===== src/rtl/display_reader.sv =====
// Scan-out timing generator that pops pixels from a frame-buffer read FIFO.
// Define DISPLAY_READER_UFCNT_EN to build the saturating underflow event counter.
module display_reader #(
  parameter int WIDTH   = 320,
  parameter int HEIGHT  = 240,
  parameter int H_FRONT = 8,
  parameter int H_SYNC  = 48,
  parameter int H_BACK  = 40,
  parameter int V_FRONT = 2,
  parameter int V_SYNC  = 2,
  parameter int V_BACK  = 6,
  parameter int PREFILL = 64
) (
  input  logic        vpg_pclk,
  input  logic        reset_n,
  input  logic        iFrameEn,
  input  logic [31:0] Read_DATA,
  input  logic        read_empty_rdfifo,
  input  logic [8:0]  read_fifo_rdusedw,
  output logic        read_init,
  output logic        oRead,
  output logic [31:0] oData,
  output logic        oDE,
  output logic        oHS,
  output logic        oVS,
  output logic        oUnderflow,
  output logic [15:0] oUfCount
);

  localparam int H_TOTAL = WIDTH + H_FRONT + H_SYNC + H_BACK;
  localparam int V_TOTAL = HEIGHT + V_FRONT + V_SYNC + V_BACK;
  // One extra code point so the sync-end bound never aliases to zero.
  localparam int HW = (H_TOTAL > 1) ? $clog2(H_TOTAL + 1) : 1;
  localparam int VW = (V_TOTAL > 1) ? $clog2(V_TOTAL + 1) : 1;

  localparam logic [HW-1:0] H_LAST = HW'(H_TOTAL - 1);
  localparam logic [HW-1:0] H_ACT  = HW'(WIDTH);
  localparam logic [HW-1:0] HS_BEG = HW'(WIDTH + H_FRONT);
  localparam logic [HW-1:0] HS_END = HW'(WIDTH + H_FRONT + H_SYNC);
  localparam logic [VW-1:0] V_LAST = VW'(V_TOTAL - 1);
  localparam logic [VW-1:0] V_ACT  = VW'(HEIGHT);
  localparam logic [VW-1:0] VS_BEG = VW'(HEIGHT + V_FRONT);
  localparam logic [VW-1:0] VS_END = VW'(HEIGHT + V_FRONT + V_SYNC);
  localparam logic [8:0]    PREFILL_LVL = 9'(PREFILL);

  typedef enum logic [1:0] {
    ST_IDLE,
    ST_INIT,
    ST_PREFILL,
    ST_RUN
  } state_t;

  state_t        state_q, state_d;
  logic [HW-1:0] hcnt_q, hcnt_d;
  logic [VW-1:0] vcnt_q, vcnt_d;
  logic          de_q, de_d;
  logic          hs_q, hs_d;
  logic          vs_q, vs_d;
  logic          uf_q, uf_d;
  logic          underflow_q, underflow_d;

  logic running;
  logic active;
  logic uf_pix;
  logic frame_start;

  assign running     = (state_q == ST_RUN);
  assign active      = running && (hcnt_q < H_ACT) && (vcnt_q < V_ACT);
  assign uf_pix      = active && read_empty_rdfifo;
  assign frame_start = running && (hcnt_q == '0) && (vcnt_q == '0);

  always_ff @(posedge vpg_pclk or negedge reset_n) begin
    if (!reset_n) begin
      state_q     <= ST_IDLE;
      hcnt_q      <= '0;
      vcnt_q      <= '0;
      de_q        <= 1'b0;
      hs_q        <= 1'b1;
      vs_q        <= 1'b1;
      uf_q        <= 1'b0;
      underflow_q <= 1'b0;
    end else begin
      state_q     <= state_d;
      hcnt_q      <= hcnt_d;
      vcnt_q      <= vcnt_d;
      de_q        <= de_d;
      hs_q        <= hs_d;
      vs_q        <= vs_d;
      uf_q        <= uf_d;
      underflow_q <= underflow_d;
    end
  end

  always_comb begin
    state_d   = state_q;
    hcnt_d    = hcnt_q;
    vcnt_d    = vcnt_q;
    read_init = 1'b0;
    oRead     = 1'b0;
    unique case (state_q)
      ST_IDLE: begin
        hcnt_d = '0;
        vcnt_d = '0;
        if (iFrameEn) state_d = ST_INIT;
      end
      ST_INIT: begin
        read_init = 1'b1;
        state_d   = ST_PREFILL;
      end
      ST_PREFILL: begin
        hcnt_d = '0;
        vcnt_d = '0;
        if (read_fifo_rdusedw >= PREFILL_LVL) state_d = ST_RUN;
      end
      ST_RUN: begin
        oRead = active && !read_empty_rdfifo;
        if (hcnt_q == H_LAST) begin
          hcnt_d = '0;
          if (vcnt_q == V_LAST) begin
            vcnt_d = '0;
            // Back-to-back frames skip prefill; the FIFO is already primed.
            if (iFrameEn) read_init = 1'b1;
            else          state_d   = ST_IDLE;
          end else begin
            vcnt_d = vcnt_q + 1'b1;
          end
        end else begin
          hcnt_d = hcnt_q + 1'b1;
        end
      end
      default: state_d = ST_IDLE;
    endcase
  end

  always_comb begin
    de_d        = active;
    hs_d        = !(running && (hcnt_q >= HS_BEG) && (hcnt_q < HS_END));
    vs_d        = !(running && (vcnt_q >= VS_BEG) && (vcnt_q < VS_END));
    uf_d        = uf_pix;
    underflow_d = (frame_start ? 1'b0 : underflow_q) | uf_pix;
  end

  // FIFO data arrives the cycle after the pop, so it lines up with the registered timing.
  assign oData      = (de_q && !uf_q) ? Read_DATA : 32'h0000_0000;
  assign oDE        = de_q;
  assign oHS        = hs_q;
  assign oVS        = vs_q;
  assign oUnderflow = underflow_q;

`ifdef DISPLAY_READER_UFCNT_EN
  logic [15:0] ufcnt_q;

  always_ff @(posedge vpg_pclk or negedge reset_n) begin
    if (!reset_n) begin
      ufcnt_q <= '0;
    end else if (uf_pix && (ufcnt_q != 16'hFFFF)) begin
      ufcnt_q <= ufcnt_q + 16'd1;
    end
  end

  assign oUfCount = ufcnt_q;
`else
  assign oUfCount = 16'h0000;
`endif

endmodule


===== config.mk =====
export PLATFORM = ihp-sg13g2
export DESIGN_NAME = display_reader
export DESIGN_NICKNAME = d
export VERILOG_FILES = /design/src/rtl/display_reader.sv
export SDC_FILE = /design/constraint.sdc
export NUM_CORES = 1
export LEC_CHECK = 0
export ABC_AREA = 0
export BUFFER_PORTS_ARGS = -buffer_cell sg13g2_buf_2
export CAP_MARGIN = 40
export CORE_MARGIN = 20
export CORE_UTILIZATION = 46
export DETAILED_ROUTE_END_ITERATION = 8
export GPL_ROUTABILITY_DRIVEN = 1
export PLACE_DENSITY_LB_ADDON = 0.12
export SKIP_CTS_REPAIR_TIMING = 1
export SLEW_MARGIN = 25
export SYNTH_ARGS = -nofsm -noshare
export SYNTH_HDL_FRONTEND = slang
export SYNTH_SLANG_ARGS = --single-unit
export TNS_END_PERCENT = 100

===== constraint.sdc =====
create_clock -name vpg_pclk -period 1.4 [get_ports vpg_pclk]
set_clock_uncertainty 0.15 [all_clocks]
set_input_delay 0.21 -clock vpg_pclk [delete_from_list [all_inputs] [get_ports vpg_pclk]]
set_output_delay 0.21 -clock vpg_pclk [all_outputs]
set_load 0.1 [all_outputs]

==> results.py, run 1 <==
metrics = {
    "global_routing": {
        "grt_use_metal4_pct": 0,
        "grt_max_degree": 9,
        "grt_first_pass_wirelength_um": 11800,
        "metal2_usage_pct": 17.8,
        "grt_use_total_pct": 7.84,
        "use_metal3_pct": 14.0,
        "first_global_vias": 1632,
        "antenna_found_initial": 0,
        "overflow": 0,
        "busiest_layer": "Metal2",
    },
    "sta": {
        "relSlewSlack_pct": 90.7,
        "drv_fanout": 0,
        "finalCriticalPeriod_ns": 1.54,
        "max_freq_mhz": 649,
        "setup_viol": 1,
        "hold_viol_final": 0,
        "rsz0062_at_grt": "yes",
        "tightest_slew_ns": 0.232,
        "timing.hold.ws_ns": 0.0466,
        "drv_slew": 0,
        "finalCritPeriodShare_pct": 110,
        "setup_ws_ns": -0.140,
    },
    "finish": {
        "nets": 353,
        "antenna_cells": 0,
        "syn2layout_area_growth_pct": 55.3,
        "final_util_pct": 78.1,
        "drive_gt1_share_pct": 42.1,
    },
    "detailed_routing": {
        "initialDrtViolationCount": 80,
        "dr_wl_metal4_um": 95,
        "viasPerCell": 5.45,
        "dr_wl_metal3_um": 4340,
        "vias": 1685,
        "drtAntennaViolNets": 0,
        "route.detailed.drc": 0,
        "wl_metal2_um": 3930,
        "wl_um": 8360,
        "first_pass_iters": 4,
        "wl_per_cell_um": 27.1,
    },
    "pwr": {
        "finalPower_mw": 2.13,
        "pwr-share-seq_pct": 50.8,
        "power_switching_share_pct": 31.0,
        "p_int_mw": 1.47,
        "ir_drop_v": 0.00629,
        "switching_power_mw": 0.662,
        "power_density_nw_per_um2": 489,
        "combPwrFrac_pct": 34.5,
        "leakagePower_nw": 118,
        "power_frac_clock_pct": 14.7,
    },
    "yosys": {
        "yosysSeqAreaShare_pct": 41.9,
        "synth_area_per_cell_um2": 14.2,
        "yosys_most_used_dff": "dfrbpq_1",
        "syn_area_um2": 2810,
        "synth_seq_cells": 24,
        "syn_inst": 198,
        "yosysUniqueCellTypes": 27,
        "yosysWarnings": 1,
    },
    "floorplanning": {
        "initial_utilization_pct": 50.3,
        "rows": 19,
        "boundaryPins": 99,
        "fp.dieArea_um2": 14000,
        "fp.dieW_um": 118,
        "core_um2": 5580,
        "dieHeight_um": 118,
        "nWellTaps": 0,
    },
    "status": {
        "violations": "setup timing",
        "status": "finished with violations",
    },
    "setup_path": {
        "worstPathMaxFanout": 2,
        "cp-endpoint": "read_init",
        "worst_setup_path_start_kind": "flip-flop",
        "worstPathRequired_ns": 1.04,
        "slowest_stage": "or4_1",
        "cpPeakStageDelay_ns": 0.21,
        "path_cells": "and4_1 > nand4_1 > or4_1 > a21oi_2 > buf_16",
        "worst-path-buf-inv": 1,
        "crit_cells": 5,
        "path_delay_family": "simple AND/OR/NAND/NOR gates",
        "regToRegEndpoint": "state_q[0]",
        "path_class": "flip-flop to output port",
        "worstReg2RegStart": "vcnt_q[7]",
        "crit_path_start": "vcnt_q[7]",
        "endpoint_kind": "output port",
        "r2r_slack_ns": 0.08,
        "cp.arrival_ns": 1.18,
        "rr_worst_depth": 5,
    },
    "clock_network": {
        "clkTransAtPathRegs_ns": 0.05,
        "cts_tree": "built",
        "cts_buffers": 5,
        "clk_root_buffer_cell": "buf_4",
        "clock_latency_ns": 0.20,
        "cts.sink_count": 24,
        "cts_htree_levels": 2,
        "clockBufferDepth": 2,
    },
    "job": {
        "cap_violations": 0,
    },
    "placed_design": {
        "port_buffers": 76,
        "pre_cts_slack_ns": 0.0748,
        "place_congestion": 0.636,
        "dpl.hpwl_um": 6830,
    },
    "hold_path": {
        "hp-class": "primary input to flip-flop",
    },
}
==> cells in the mapped netlist, types with 3 or more instances <==
| master | n | area, um^2 |
|---|---|---|
| a21oi_1 | 11 | 99.8 |
| nor4_1 | 5 | 54.4 |
| nand2_1 | 13 | 94.3 |
| nor2b_1 | 3 | 27.2 |
| nand4_1 | 9 | 98.0 |
| and3_1 | 3 | 38.1 |
| nor3_1 | 3 | 27.2 |
| nor2_1 | 9 | 65.3 |
| buf_1 | 23 | 167 |
| and4_1 | 3 | 43.5 |
| or4_1 | 7 | 102 |
| o21ai_1 | 9 | 81.6 |
| and2_1 | 37 | 336 |
| inv_1 | 8 | 43.5 |
| nand3_1 | 10 | 90.7 |
| xor2_1 | 3 | 43.5 |
| xnor2_1 | 5 | 72.6 |
| dfrbpq_1 | 24 | 1180 |
==> flip-flops by register name (all words and copies together), names as in the netlist <==
name        cells
hcnt_q          9
oDE             1
oHS             1
oUnderflow      1
oVS             1
state_q         2
uf_q            1
vcnt_q          8
==> final cells by class <==
class                      count  area, um^2
sequential                    24        1180
tie                           16         116
multi-input combinational    141        1470
fill                         248        1220
timing repair buffer         112        1460
inverter                       8        43.5
clock buffer                   8        94.3
==> logic make-up (layout without fill, tap and decap cells) <==
kind of cell	Yosys count	after routing	synth area share, %
AOI/OAI and AO/OA	23	23	7.88
xor gates and xnor gates	8	8	4.13
buffers and inverters	32	128	8.01
DFF	24	24	41.9
other	1	16	0.258
and+or+nand+nor	110	110	37.9
==> per-stage QoR <==
step	instances	setup TNS [ns]	cell area, um^2
5_1_grt	309	-0.263	4360
3_5_place_dp	298	0	4070
4_1_cts	306	-1.73	4170
2_1_floorplan	213	-0.101	2980
6_report	309	-0.140	4360
3_3_place_gp	298	0	4070
==> power by group through the flow <==
| stage | combinational [mW] | clock [mW] | sequential [mW] |
|---|---|---|---|
| floorplan | 0.436 | 0 | 1.12 |
| global placement | 0.663 | 0 | 1.09 |
| detailed placement | 0.676 | 0 | 1.09 |
| CTS | 0.677 | 0.323 | 1.08 |
| global route | 0.776 | 0.350 | 1.09 |
| finish | 0.735 | 0.314 | 1.08 |
==> how the worst min path moves through the flow <==
stage | start | to | slack, ns | cells past startpoint
2_1_floorplan | state_q[0] | oHS | 0.15 | 2
3_3_place_gp | oUnderflow | oUnderflow | 0.15 | 1
3_5_place_dp | oUnderflow | oUnderflow | 0.16 | 1
4_1_cts | read_empty_rdfifo | uf_q | 0.04 | 2
5_1_grt | read_empty_rdfifo | uf_q | 0.03 | 2
6_report | read_empty_rdfifo | uf_q | 0.05 | 2
==> routing by layer <==
metal / vias up / share of wire (%)
Metal1: 885 / -
Metal2: 781 / 47
Metal5: - / 0
Metal4: 0 / 1.1
Metal3: 19 / 52
==> layout by cell type, fill, tap and decap left out, types with 4 or more instances in the layout <==
master	count
and2_1	6
nand2_1	13
nand4_1	9
xnor2_1	5
buf_16	9
dfrbpq_1	20
a21oi_1	10
or4_1	7
dfrbpq_2	4
tielo	16
buf_2	52
nor2_1	9
and2_2	31
nand3_1	10
inv_1	8
buf_1	32
nor4_1	5
buf_8	5
o21ai_1	9
buf_4	22
Note: power is estimated with default switching activity, not from simulation.
==> run 2: changes to the inputs <==
--- a/config.mk
+++ b/config.mk
@@ -18,4 +18,4 @@
 export SYNTH_ARGS = -nofsm -noshare
 export SYNTH_HDL_FRONTEND = slang
 export SYNTH_SLANG_ARGS = --single-unit
-export TNS_END_PERCENT = 100
+export TNS_END_PERCENT = 10
==> run 2 against run 1 <==
The run still ends with setup timing unresolved. Worst setup slack better by 0.021 ns. Critical path depth unchanged. Core utilization down 6.3 points. Power down 4.1%. Global-route usage down 0.47 points. Fmax up 1.4%. Via count down 1.2%. Clock power down 4%. Register-to-register slack better by 0.02 ns. Critical endpoint unchanged.
==> results.py, run 2 (synthesis gave the netlist of run 1 again) <==
metrics = {
    "status": {
        "status": "finished with violations",
        "violations": "setup timing",
    },
    "sta": {
        "setup_ws_ns": -0.119,
        "finalCriticalPeriod_ns": 1.52,
        "relSlewSlack_pct": 90.9,
        "drv_fanout": 0,
        "setup_viol": 1,
        "max_freq_mhz": 658,
        "finalCritPeriodShare_pct": 109,
        "rsz0062_at_grt": "yes",
        "tightest_slew_ns": 0.229,
        "hold_viol_final": 0,
        "drv_slew": 0,
    },
    "pwr": {
        "p_int_mw": 1.40,
        "power_density_nw_per_um2": 510,
        "combPwrFrac_pct": 32.7,
        "leakagePower_nw": 127,
        "pwr-share-seq_pct": 52.6,
        "power_switching_share_pct": 31.2,
        "power_frac_clock_pct": 14.7,
        "ir_drop_v": 0.00653,
        "switching_power_mw": 0.638,
    },
    "setup_path": {
        "worst_setup_path_start_kind": "flip-flop",
        "endpoint_kind": "output port",
        "crit_path_start": "vcnt_q[7]",
        "path_cells": "and4_1 > nand4_1 > or4_1 > a21oi_2 > buf_16",
        "path_delay_family": "simple AND/OR/NAND/NOR gates",
        "worst-path-buf-inv": 1,
        "cp.arrival_ns": 1.16,
        "path_class": "flip-flop to output port",
        "slowest_stage": "or4_1",
        "worstReg2RegStart": "hcnt_q[0]",
        "worstPathRequired_ns": 1.04,
        "worstPathMaxFanout": 2,
        "cpPeakStageDelay_ns": 0.21,
    },
    "global_routing": {
        "antenna_found_initial": 0,
        "grt_max_degree": 9,
        "grt_use_total_pct": 7.37,
        "first_global_vias": 1670,
        "overflow": 0,
        "grt_first_pass_wirelength_um": 11400,
    },
    "floorplanning": {
        "boundaryPins": 99,
        "fp.dieW_um": 118,
        "initial_utilization_pct": 50.3,
        "core_um2": 5580,
        "rows": 19,
        "dieHeight_um": 118,
        "nWellTaps": 0,
        "fp.dieArea_um2": 14000,
    },
    "finish": {
        "syn2layout_area_growth_pct": 42.7,
        "final_cell_mix": "51 x buf_2, 35 x and2_1, 31 x buf_4, 25 x buf_1, 20 x dfrbpq_1",
        "final_common_cell": "buf_2",
        "drive_gt1_share_pct": 33.9,
        "reg.largest.list": "hcnt_q (9), vcnt_q (8), state_q (2)",
        "antenna_cells": 0,
        "finalInstanceArea_um2": 4010,
        "nets": 345,
        "top_register": "hcnt_q",
        "largest_register_ffs": 9,
    },
    "detailed_routing": {
        "route.detailed.drc": 0,
        "viasPerCell": 5.53,
        "wl_per_cell_um": 26.4,
        "drtAntennaViolNets": 0,
        "wl_um": 7940,
        "initialDrtViolationCount": 128,
        "first_pass_iters": 4,
        "vias": 1665,
    },
    "hold_path": {
        "hp-class": "primary input to flip-flop",
        "hp-start": "read_empty_rdfifo",
    },
    "clock_network": {
        "clkTransAtPathRegs_ns": 0.05,
        "cts_htree_levels": 2,
        "cts.sink_count": 24,
        "clock_latency_ns": 0.19,
        "clockBufferDepth": 2,
        "cts_tree": "built",
        "cts_buffers": 5,
        "clk_root_buffer_cell": "buf_4",
    },
    "placed_design": {
        "port_buffers": 76,
        "pre_cts_slack_ns": 0.0871,
        "placed_cell_area_um2": 3740,
        "dpl.hpwl_um": 6440,
        "place_congestion": 0.635,
    },
    "job": {
        "cap_violations": 0,
    },
}
==> run 2: changes by cell type in the layout (fill, tap and decap cells not counted) <==
cell     before  now
and2_1        6   35
and2_2       31    2
buf_1        32   25
buf_16        9    1
buf_2        52   51
buf_4        22   31
buf_8         5    4
nor2b_1       1    0
nor2b_2       2    3
nor4_1        5    4
nor4_2        0    1
==> run 2: area by class of cell <==
class | count | area [um^2]
timing repair buffer | 104 | 1140
tie | 16 | 116
fill | 277 | 1580
multi-input combinational | 141 | 1430
sequential | 24 | 1180
clock buffer | 8 | 94.3
inverter | 8 | 43.5
==> run 2: power groups by stage <==
stage                     combinational, mW  clock (mW)  sequential (mW)
final                                 0.668       0.300             1.08
after global routing                  0.712       0.334             1.08
after CTS                             0.638       0.307             1.07
after floorplan                       0.427           0             1.12
after global placement                0.627           0             1.08
after detailed placement              0.637           0             1.09
==> run 2: path summary, 6_finish.rpt <==
path                         endpoint  slack, ns  cells after the start
min in group asynchronous   vcnt_q[3]       0.12                      1
max in group asynchronous   hcnt_q[5]       0.68                      2
max reg2reg                 vcnt_q[2]       0.10                      5
min                              uf_q       0.04                      2
min reg2reg                oUnderflow       0.16                      1
max                         read_init      -0.12                      5
==> run 2: worst reg2reg max path, delay by kind of cell (launching register included) <==
kind | cells | stage delay (ns)
simple gates | 3 | 0.55
buf+inv | 1 | 0.17
flops | 1 | 0.24
compound gates | 1 | 0.07
==> run 2: per-stage QoR <==
| stage | std cells | power, mW | utilization, % | setup TNS (ns) | hold WS (ns) |
|---|---|---|---|---|---|
| floorplan | 213 | 1.55 | - | -0.665 | 0.151 |
| global placement | 293 | 1.71 | 67.0 | 0 | 0.154 |
| detailed placement | 293 | 1.72 | 67.0 | 0 | 0.155 |
| CTS | 301 | 2.02 | 68.7 | -2.19 | 0.0357 |
| global route | 301 | 2.13 | 71.8 | -0.318 | 0.0285 |
| finish | 301 | 2.04 | 71.8 | -0.119 | 0.0407 |
==> run 2: metal layers <==
layer	wire length (um)	global-route usage [%]
Metal4	136	0
Metal3	4020	12.9
Metal5	0	0
Metal2	3780	17.0
==> run 3: changes to the inputs <==
--- a/config.mk
+++ b/config.mk
@@ -8,12 +8,16 @@
 export ABC_AREA = 0
 export BUFFER_PORTS_ARGS = -buffer_cell sg13g2_buf_2
 export CAP_MARGIN = 40
+export CELL_PAD_IN_SITES_DETAIL_PLACEMENT = 2
+export CELL_PAD_IN_SITES_GLOBAL_PLACEMENT = 2
 export CORE_MARGIN = 20
-export CORE_UTILIZATION = 46
+export CORE_UTILIZATION = 26
 export DETAILED_ROUTE_END_ITERATION = 8
 export GPL_ROUTABILITY_DRIVEN = 1
 export PLACE_DENSITY_LB_ADDON = 0.12
+export REMOVE_ABC_BUFFERS = 1
 export SKIP_CTS_REPAIR_TIMING = 1
+export SKIP_LAST_GASP = 1
 export SLEW_MARGIN = 25
 export SYNTH_ARGS = -nofsm -noshare
 export SYNTH_HDL_FRONTEND = slang
==> run 3 against run 2 <==
Final area rose by 6.8%. Die area grew 48%. Critical path type unchanged. Combinational power grew 5.5%. Sequential power is essentially flat. Flip-flop and latch count unchanged. The run still ends with setup timing unresolved.
==> results.py, run 3 (synthesis gave the netlist of run 1 again) <==
metrics = {
    "sta": {
        "setup_ws_ns": -0.0976,
        "finalCriticalPeriod_ns": 1.50,
        "tightest_slew_ns": 0.241,
        "setup_viol": 11,
        "rsz0062_at_grt": "yes",
        "hold_viol_final": 0,
        "max_freq_mhz": 668,
        "drv_slew": 0,
        "relSlewSlack_pct": 90.4,
        "setup_tns_ns": -0.312,
        "finalCritPeriodShare_pct": 107,
        "drv_fanout": 0,
    },
    "pwr": {
        "ir_drop_v": 0.00431,
        "power_switching_share_pct": 31.5,
        "pwr-share-seq_pct": 52.4,
        "finalPower_mw": 2.07,
        "power_frac_clock_pct": 13.5,
        "switching_power_mw": 0.652,
        "combPwrFrac_pct": 34.1,
        "leakagePower_nw": 394,
        "power_density_nw_per_um2": 483,
        "p_int_mw": 1.42,
    },
    "finish": {
        "final_util_pct": 42.0,
        "top_register": "hcnt_q",
        "nets": 353,
        "final_cell_mix": "59 x buf_2, 37 x and2_1, 32 x buf_1, 24 x dfrbpq_1, 16 x tielo",
        "largest_register_ffs": 9,
        "syn2layout_area_growth_pct": 52.4,
        "drive_gt1_share_pct": 29.7,
        "reg.largest.list": "hcnt_q (9), vcnt_q (8), state_q (2)",
        "antenna_cells": 0,
        "finalInstanceArea_um2": 4280,
        "final_common_cell": "buf_2",
    },
    "floorplanning": {
        "fp.dieArea_um2": 20700,
        "core_um2": 10200,
        "rows": 26,
        "initial_utilization_pct": 27.6,
        "dieHeight_um": 144,
        "fp.dieW_um": 144,
        "boundaryPins": 99,
        "nWellTaps": 0,
    },
    "detailed_routing": {
        "drtAntennaViolNets": 0,
        "wl_um": 9450,
        "first_pass_iters": 4,
        "dr_wl_metal4_um": 4,
        "wl_metal2_um": 4420,
        "wl_per_cell_um": 30.9,
        "route.detailed.drc": 0,
        "vias": 1641,
        "maxUsedRoutingLayer": "Metal4",
        "initialDrtViolationCount": 48,
        "viasPerCell": 5.36,
        "dr_wl_metal3_um": 5030,
    },
    "global_routing": {
        "antenna_found_initial": 0,
        "first_global_vias": 1814,
        "grt_max_degree": 9,
        "overflow": 0,
        "grt_use_total_pct": 6.15,
        "grt_first_pass_wirelength_um": 13800,
    },
    "job": {
        "cap_violations": 0,
    },
    "clock_network": {
        "clkTransAtPathRegs_ns": 0.05,
        "clock_latency_ns": 0.19,
        "cts_htree_levels": 2,
        "clockBufferDepth": 2,
        "cts_buffers": 5,
        "clk_root_buffer_cell": "buf_4",
        "cts_tree": "built",
        "cts.sink_count": 24,
    },
    "setup_path": {
        "path_class": "flip-flop to output port",
        "worstPathRequired_ns": 1.04,
        "r2r_slack_ns": 0.09,
        "endpoint_kind": "output port",
        "worst_setup_path_start_kind": "flip-flop",
        "worstPathMaxFanout": 2,
        "cp.arrival_ns": 1.14,
    },
    "placed_design": {
        "pre_cts_slack_ns": 0.0162,
        "port_buffers": 76,
        "place_congestion": 0.507,
        "placed_cell_area_um2": 4160,
        "dpl.hpwl_um": 8210,
    },
    "hold_path": {
        "hp-class": "primary input to flip-flop",
    },
    "status": {
        "status": "finished with violations",
        "violations": "setup timing",
    },
}
[run 3: cell count changes in the layout (fill, tap and decap cells not counted), moves of 4 or more]
| cell | previous run | this run |
|---|---|---|
| buf_16 | 1 | 10 |
| buf_8 | 4 | 9 |
| dfrbpq_2 | 4 | 0 |
| dfrbpq_1 | 20 | 24 |
| buf_2 | 51 | 59 |
| buf_1 | 25 | 32 |
| buf_4 | 31 | 7 |
[run 3: power by group through the flow]
stage | combinational (mW) | clock, mW | sequential, mW
6_report | 0.705 | 0.279 | 1.08
5_1_grt | 0.755 | 0.311 | 1.09
4_1_cts | 0.704 | 0.289 | 1.08
3_5_place_dp | 0.699 | 0 | 1.09
3_3_place_gp | 0.695 | 0 | 1.09
2_1_floorplan | 0.416 | 0 | 1.12
[run 3: critical path, cell delays in order, from the launching register on]
cell and delay [ns]:
dfrbpq_1 0.19, and4_1 0.19, nand4_1 0.13, or4_1 0.20, a21oi_2 0.12, buf_16 0.12
[run 3: path summary, 6_finish.rpt]
check | cells after the start | start | to
min reg2reg | 1 | oUnderflow | oUnderflow
max | 5 | vcnt_q[7] | read_init
min in group asynchronous | 1 | reset_n | vcnt_q[3]
max in group asynchronous | 2 | reset_n | vcnt_q[1]
max reg2reg | 6 | hcnt_q[0] | vcnt_q[4]
min | 2 | read_empty_rdfifo | uf_q
[run 3: layout make-up]
| type | instances | area (um^2) |
|---|---|---|
| Multi-Input combinational cell | 141 | 1410 |
| Sequential cell | 24 | 1180 |
| Fill cell | 699 | 5910 |
| Timing Repair Buffer | 112 | 1460 |
| Clock buffer | 5 | 72.6 |
| Tie cell | 16 | 116 |
| Inverter | 8 | 43.5 |
[run 3: metal layers]
metal / up-vias / global-route usage, %
Metal1: 882 / -
Metal2: 757 / 13.8
Metal3: 2 / 11.0
Metal4: 0 / 0
Metal5: - / 0
[run 3: metrics by stage]
stage               instances  hold WS, ns
floorplan                 189        0.152
finish                    306       0.0375
global placement          300        0.152
CTS                       305       0.0341
global route              306       0.0311
detailed placement        300        0.169
